### src/rtl/x_top_uart_cmd.sv
// rtl/x_top_uart_cmd.sv - UART byte-command decoder driving a single 32-bit bus request
module x_top_uart_cmd #(
    parameter int p_timeout = 100000
) (
    input  logic        i_clk,
    input  logic        i_rst,
    input  logic        i_rx_valid,
    input  logic [7:0]  i_rx_data,
    output logic        o_tx_valid,
    output logic [7:0]  o_tx_data,
    input  logic        i_tx_accept,
    output logic        o_bus_valid,
    output logic        o_bus_we,
    output logic [31:0] o_bus_addr,
    output logic [31:0] o_bus_wdata,
    input  logic        i_bus_ready,
    input  logic [31:0] i_bus_rdata,
    output logic        o_err
);

    typedef enum logic [2:0] {IDLE, ADDR, DATA, BUS, RESP} state_t;

    localparam logic [31:0] TIMEOUT_LAST = 32'(p_timeout - 1);

    state_t      state;
    logic [1:0]  byte_cnt;
    logic [31:0] idle_cnt;
    logic [31:0] rdata;

    always_ff @(posedge i_clk) begin
        if (i_rst) begin
            state       <= IDLE;
            byte_cnt    <= 2'd0;
            idle_cnt    <= 32'd0;
            rdata       <= 32'd0;
            o_bus_addr  <= 32'd0;
            o_bus_wdata <= 32'd0;
            o_bus_valid <= 1'b0;
            o_bus_we    <= 1'b0;
            o_tx_valid  <= 1'b0;
            o_tx_data   <= 8'h00;
            o_err       <= 1'b0;
        end else begin
            o_err <= 1'b0;
            case (state)
                IDLE: begin
                    idle_cnt <= 32'd0;
                    if (i_rx_valid) begin
                        if (i_rx_data == 8'h57 || i_rx_data == 8'h52) begin
                            o_bus_we <= (i_rx_data == 8'h57);
                            byte_cnt <= 2'd0;
                            state    <= ADDR;
                        end else begin
                            o_err <= 1'b1;
                        end
                    end
                end
                ADDR, DATA: begin
                    // A strobe landing on the timeout cycle wins over the timeout
                    if (i_rx_valid) begin
                        idle_cnt <= 32'd0;
                        byte_cnt <= byte_cnt + 2'd1;
                        if (state == ADDR)
                            o_bus_addr <= {o_bus_addr[23:0], i_rx_data};
                        else
                            o_bus_wdata <= {o_bus_wdata[23:0], i_rx_data};
                        if (byte_cnt == 2'd3) begin
                            if (state == ADDR && o_bus_we) begin
                                state <= DATA;
                            end else begin
                                state       <= BUS;
                                o_bus_valid <= 1'b1;
                            end
                        end
                    end else if (idle_cnt == TIMEOUT_LAST) begin
                        o_err    <= 1'b1;
                        idle_cnt <= 32'd0;
                        state    <= IDLE;
                    end else begin
                        idle_cnt <= idle_cnt + 32'd1;
                    end
                end
                BUS: begin
                    idle_cnt <= 32'd0;
                    if (i_rx_valid)
                        o_err <= 1'b1;
                    if (i_bus_ready) begin
                        rdata       <= i_bus_rdata;
                        o_bus_valid <= 1'b0;
                        o_tx_valid  <= 1'b1;
                        o_tx_data   <= o_bus_we ? 8'h4B : i_bus_rdata[31:24];
                        byte_cnt    <= 2'd0;
                        state       <= RESP;
                    end
                end
                RESP: begin
                    idle_cnt <= 32'd0;
                    if (i_rx_valid)
                        o_err <= 1'b1;
                    if (i_tx_accept) begin
                        if (o_bus_we || byte_cnt == 2'd3) begin
                            o_tx_valid <= 1'b0;
                            state      <= IDLE;
                        end else begin
                            byte_cnt  <= byte_cnt + 2'd1;
                            o_tx_data <= rdata[23:16];
                            rdata     <= {rdata[23:0], 8'h00};
                        end
                    end
                end
                default: state <= IDLE;
            endcase
        end
    end

endmodule

### config.mk
export PLATFORM = ihp-sg13g2
export DESIGN_NAME = x_top_uart_cmd
export DESIGN_NICKNAME = d
export VERILOG_FILES = /design/src/rtl/x_top_uart_cmd.sv
export SDC_FILE = /design/constraint.sdc
export NUM_CORES = 1
export LEC_CHECK = 0
export ABC_CLOCK_PERIOD_IN_PS = 1500
export BUFFER_PORTS_ARGS = -buffer_cell sg13g2_buf_4
export CAP_MARGIN = 30
export CORE_MARGIN = 18
export CORE_UTILIZATION = 48
export CTS_CLUSTER_DIAMETER = 80
export CTS_CLUSTER_SIZE = 6
export DETAILED_ROUTE_END_ITERATION = 8
export PLACE_DENSITY = 0.68
export SLEW_MARGIN = 0
export SYNTH_ARGS = -nofsm -noshare
export SYNTH_HDL_FRONTEND = slang
export SYNTH_SLANG_ARGS = --single-unit
### constraint.sdc
create_clock -name i_clk -period 1.5 [get_ports i_clk]
set_input_delay 0.375 -clock i_clk [delete_from_list [all_inputs] [get_ports i_clk]]
set_output_delay 0.375 -clock i_clk [all_outputs]
set_load 0.01 [all_outputs]
* Word-level counts from Yosys, hierarchy flattened
Cells that the tools add are included.
Storage, ports and cells: flip-flop bits (word level) 137, bits of input ports 45
Operators by class: $add $sub $neg 2, equality and inequality tests 19, mux-type cells 44, bitwise gates (word level) 1, reductions and logical operators 19
Operators by type and width (count):
- two-way mux 24 bit | 3
- two-way mux 32 bit | 2
- one-hot mux 32 bit (2 select lines) | 1
- one-hot mux 24 bit (2 select lines) | 1
- adder 32 x 1 -> 32 bit (second input constant) | 1
- == test 32 x 17 -> 1 bit (second input constant) | 1
- two-way mux 8 bit | 4
- two-way mux 3 bit | 8
- != test 2 bit (second input constant) | 9
- == test 8 x 7 -> 1 bit (second input constant) | 2
- one-hot mux 8 bit (2 select lines) | 1
- AND reduction 7 bit | 2
- two-way mux 1 bit | 13
- two-way mux 2 bit | 6
- one-hot mux 3 bit (4 select lines) | 1
- AND reduction 3 bit | 3
- one-hot mux 2 bit (4 select lines) | 1
- AND reduction 4 bit | 2
- == test 3 x 2 -> 1 bit (second input constant) | 2
- != test 3 bit (second input constant) | 2
- nonzero test 2 bit | 3
- AND reduction 5 bit | 1
- one-hot mux 1 bit (2 select lines) | 2
- nonzero test 4 bit | 1
- 11 further kinds | 13

* Logic depth before layout (Yosys ltp)
depth in word-level cells 6, gate-level depth with buffers 9, depth with buffers taken out 5

* Worst setup path before layout
No wires, ideal clock.
path kind input to register, from in i_rx_valid, to reg idle_cnt[27], arrival time 1.159 ns, slack 0.219 ns, stages 8, buffers on the path 4, cell sequence buf_2 > inv_1 > and3_1 > buf_4 > o21ai_1 > buf_4 > buf_2 > nor2_1
On the way: cells in the longest elaborated chain, start to end 2
RTL lines:
- start: declaration | RTL line 7 | input logic i_rx_valid,
- two-way mux 32 bit | RTL line 60 | if (i_rx_valid) begin
- one-hot mux 32 bit (2 select lines) | RTL line 45 | case (state)
- end signal: assignment | RTL line 80 | idle_cnt <= idle_cnt + 32'd1;
- end: declaration | RTL line 27 | logic [31:0] idle_cnt;
No other way between the ends. A chain may end at the register's enable or synchronous reset.

* Worst setup path after layout
from reg state[1], to reg o_tx_data[7]
On the way: cells in the longest elaborated chain, start to end 3, elaborated cells on any way between the ends 8, classes of those cells eq/ne (5); mux (1); reduce/logical (2)
RTL lines:
- start: declaration | RTL line 25 | state_t state;
- start signal: assignment | RTL line 32 | state <= IDLE;
- start signal: assignment | RTL line 52 | state <= ADDR;
- start signal: assignment | RTL line 69 | state <= DATA;
- == test 3 bit or == test 3 x 2 -> 1 bit (tied branches) | RTL line 45
- != test 2 bit (no source line) or nonzero test 2 bit (tied branches)
- AND reduction 4 bit (no source line)
- end signal: assignment | RTL line 91 | o_tx_data <= o_bus_we ? 8'h4B : i_bus_rdata[31:24];
- end signal: assignment | RTL line 106 | o_tx_data <= rdata[23:16];
- end: declaration | RTL line 10 | output logic [7:0] o_tx_data,
Parallel ways exist; a longest one is shown, timed or not.

==> results.toml <==
[run_status]
outcome = "complete, but fails checks"
violations = "fanout limit"

[placement]
hpwl_um = 18850
gp_congestion = 0.4499
portBuffers = 120
placed_area_um2 = 15480

[power_and_ir_drop]
irDropWorstVdd_uv = 9961
clock_power_share = 0.467
pwr-share-seq = 0.513
swShare = 0.1496
net-switching-power_mw = 1.445
intPower_mw = 8.213
finalPower_mw = 9.658
combPwrFrac = 0.020
p_leak_nw = 644.5
p_per_area_nw_per_um2 = 565.4

[setup_path]
critPathKind = "reg -> reg"
slowest_delay_ns = 0.26
end_kind = "flip-flop"
cpMaxStageDelayCell = "dfrbpq_1"
crit_fanout = 8
cp_data_arrival_time_ns = 1.62
crit_chain = "buf_2 > nand2_1 > nor2_1 > o21ai_1 > buf_2 > buf_1 > a21o_1 > a21oi_1"
path_buf_inv = 3
start_kind = "flip-flop"
cpLargestDelayFamily = "buffers and inverters"
crit_top_cell = "buf_2"
worstPathRequired_ns = 1.74

[sta]
skew_ns = 0.006606
hold_violations = 0
rsz0062_at_grt = "no"
max_freq_mhz = 724.8
setup_total_negative_slack_ns = 0
relSlewSlack = 0.8298
final-max-slew-violation-count = 0
fin_crit_sh = 0.9198
drv_fanout = 1
setup_violations = 0
final.min_clock_period_ns = 1.380
worstMarginPinSlew_ns = 0.4268

[logic_synthesis]
synth_area_um2 = 12470
synth_cell_types = 34
synth_area_per_cell_um2 = 16.36
synthTopCellsByArea = "dfrbpq_1 (54%), nand2_1 (10%), a21oi_1 (7.3%)"
syn_inst = 762
ys_warn_count = 1
synth_top_area_frac = 0.5383
ys_ff_latch = 137
synth_seq_area_share = 0.5383
synth_top_cell_by_area = "dfrbpq_1"

[min_path]
hp-class = "in -> reg"

[die]
num_rows = 42
num_tap_cells = 0
core_area_um2 = 25530
io_pins = 121
initial_core_util = 0.4884
die_h_um = 197.2
die_w_um = 197.2
die-area_um2 = 38880

[grt]
grt_max_degree = 17
first_global_vias = 6201
antenna_found_initial = 0
grt_pass1_wl_um = 38930
grt_use_total = 0.08511
grt-ovfl-total = 0

[drt]
drt.antenna.violating_nets = 0
wirelength_um = 24360
drt_iter0_drc = 322
drt-pass1-iter-count = 5
vias = 5940
drcViolationCount = 0
viasPerCell = 5.327
wire_per_inst_um = 21.84

[cts]
cts-hold-fix-buffers = 0
cts_buffer_depth = 3
cts_num_sinks = 137
htree_num_levels = 5
clk_pin_slew_ns = 0.03
cts-buffers-inserted = 49
clock_latency_ns = 0.37
cts_tree = "done"
root_buffer = "buf_8"

[final_layout]
n_antenna_cell = 0
nets = 1153
finalInstanceArea_um2 = 17080
drive_above_1_share = 0.1794
syn_to_final_growth_pct = 36.99

[flow_run]
drv_cap = 0
placed cells by master (no fill, tap or decap), types with 2 or more instances in the layout:
| cell type | synthesis | routed |
|---|---|---|
| xnor2_1 | 9 | 9 |
| nand3b_1 | 5 | 5 |
| nand4_1 | 16 | 16 |
| or4_1 | 4 | 4 |
| and4_1 | 12 | 12 |
| dfrbpq_1 | 137 | 137 |
| inv_1 | 12 | 21 |
| xor2_1 | 15 | 15 |
| nor4_1 | 9 | 9 |
| a21o_1 | 9 | 9 |
| and2_1 | 7 | 7 |
| nand2_1 | 177 | 176 |
| a221oi_1 | 2 | 2 |
| nor4_2 | 3 | 3 |
| buf_16 | 0 | 16 |
| buf_2 | 16 | 16 |
| nor3_1 | 32 | 32 |
| nor2b_1 | 6 | 5 |
| buf_8 | 1 | 36 |
| nand3_1 | 28 | 28 |
| tiehi | 1 | 137 |
| or2_1 | 2 | 2 |
| mux2_1 | 21 | 21 |
| nor2_1 | 61 | 61 |
| o21ai_1 | 12 | 12 |
| buf_4 | 3 | 124 |
| nand2b_1 | 4 | 4 |
| and3_1 | 5 | 5 |
| a21oi_1 | 101 | 101 |
| or3_1 | 6 | 6 |
| buf_1 | 42 | 78 |
worst register-to-register path, stage delays in order, from the launching register on:
cell and delay, ns:
dfrbpq_1 0.26, buf_2 0.16, nand2_1 0.10, nor2_1 0.13, o21ai_1 0.13, buf_2 0.12
buf_1 0.14, a21o_1 0.13, a21oi_1 0.08
Yosys cell counts (all sizes together):
cell type / n
a21o: 9
a21oi: 102
a221oi: 2
a22oi: 1
and2: 7
and3: 5
and4: 12
buf: 62
dfrbpq: 137
inv: 12
mux2: 21
nand2: 177
nand2b: 4
nand3: 28
nand3b: 5
nand4: 16
nor2: 62
nor2b: 6
nor3: 33
nor4: 12
o21ai: 12
or2: 2
or3: 6
or4: 4
tiehi: 1
xnor2: 9
xor2: 15
power by group through the flow:
stage                     logic, mW  clock network, mW  registers, mW
after floorplan              0.0902                  0           4.99
after global placement        0.187                  0           4.99
after detailed placement      0.188                  0           4.99
after CTS                     0.188               4.55           4.95
after global routing          0.217               4.73           4.95
final                         0.194               4.51           4.95
flip-flops by register name (all words and copies together) (netlist names):
| register | count |
|---|---|
| o_bus_valid | 1 |
| o_bus_addr | 32 |
| idle_cnt | 32 |
| o_bus_wdata | 32 |
| o_err | 1 |
| rdata | 24 |
| state | 3 |
| o_tx_valid | 1 |
| byte_cnt | 2 |
| o_bus_we | 1 |
| o_tx_data | 8 |
worst paths after layout:
kind,start,to,slack (ns),cells after the start
setup / recovery,state[1],o_tx_data[7],0.12,8
hold / removal,i_rst,rdata[0],0.17,2
hold reg to reg,rdata[0],rdata[0],0.29,2
setup reg to reg,state[1],o_tx_data[7],0.12,8
repair_timing:
action	4_1_cts	5_1_grt
setup buffers	0	4
setup endpoints to repair	0	27
resized for setup	0	3
kinds of logic (layout without fill, tap and decap cells):
| family | count (synthesis) | after routing | share of synthesized area |
|---|---|---|---|
| and+or+nand+nor | 379 | 379 | 0.2602 |
| DFF | 137 | 137 | 0.5383 |
| AOI/OAI and AO/OA | 126 | 126 | 0.09575 |
| buffers and inverters | 74 | 291 | 0.04671 |
| xor gates and xnor gates | 24 | 24 | 0.02794 |
| muxes | 21 | 21 | 0.03056 |
| other | 1 | 137 | 0.0005821 |
routing by layer:
layer,up-vias,track usage,wire length [um]
Metal1,3253,-,-
Metal2,2612,0.2255,13790
Metal3,75,0.1261,10060
Metal4,0,0.0002286,510
Metal5,-,0,0
through the flow:
step	hold slack (ns)	util	worst slack, ns	instances
finish	0.1748	0.6691	0.1204	1115
global route	0.1562	0.6691	0.02791	1115
CTS	0.1585	0.6672	0.1014	1111
detailed placement	0.2839	0.6064	0.1021	1053
global placement	0.2813	0.6064	0.09305	1053
floorplan	0.2727	-	0.2190	898
area by class of cell:
class / instances / area (um^2)
Clock buffer: 49 / 1504
Clock inverter: 9 / 48.99
Fill cell: 1246 / 8448
Inverter: 12 / 65.32
Multi-Input combinational cell: 550 / 5175
Sequential cell: 137 / 6711
Tie cell: 137 / 994.3
Timing Repair Buffer: 221 / 2582
Power figures use the tool's default switching activity.
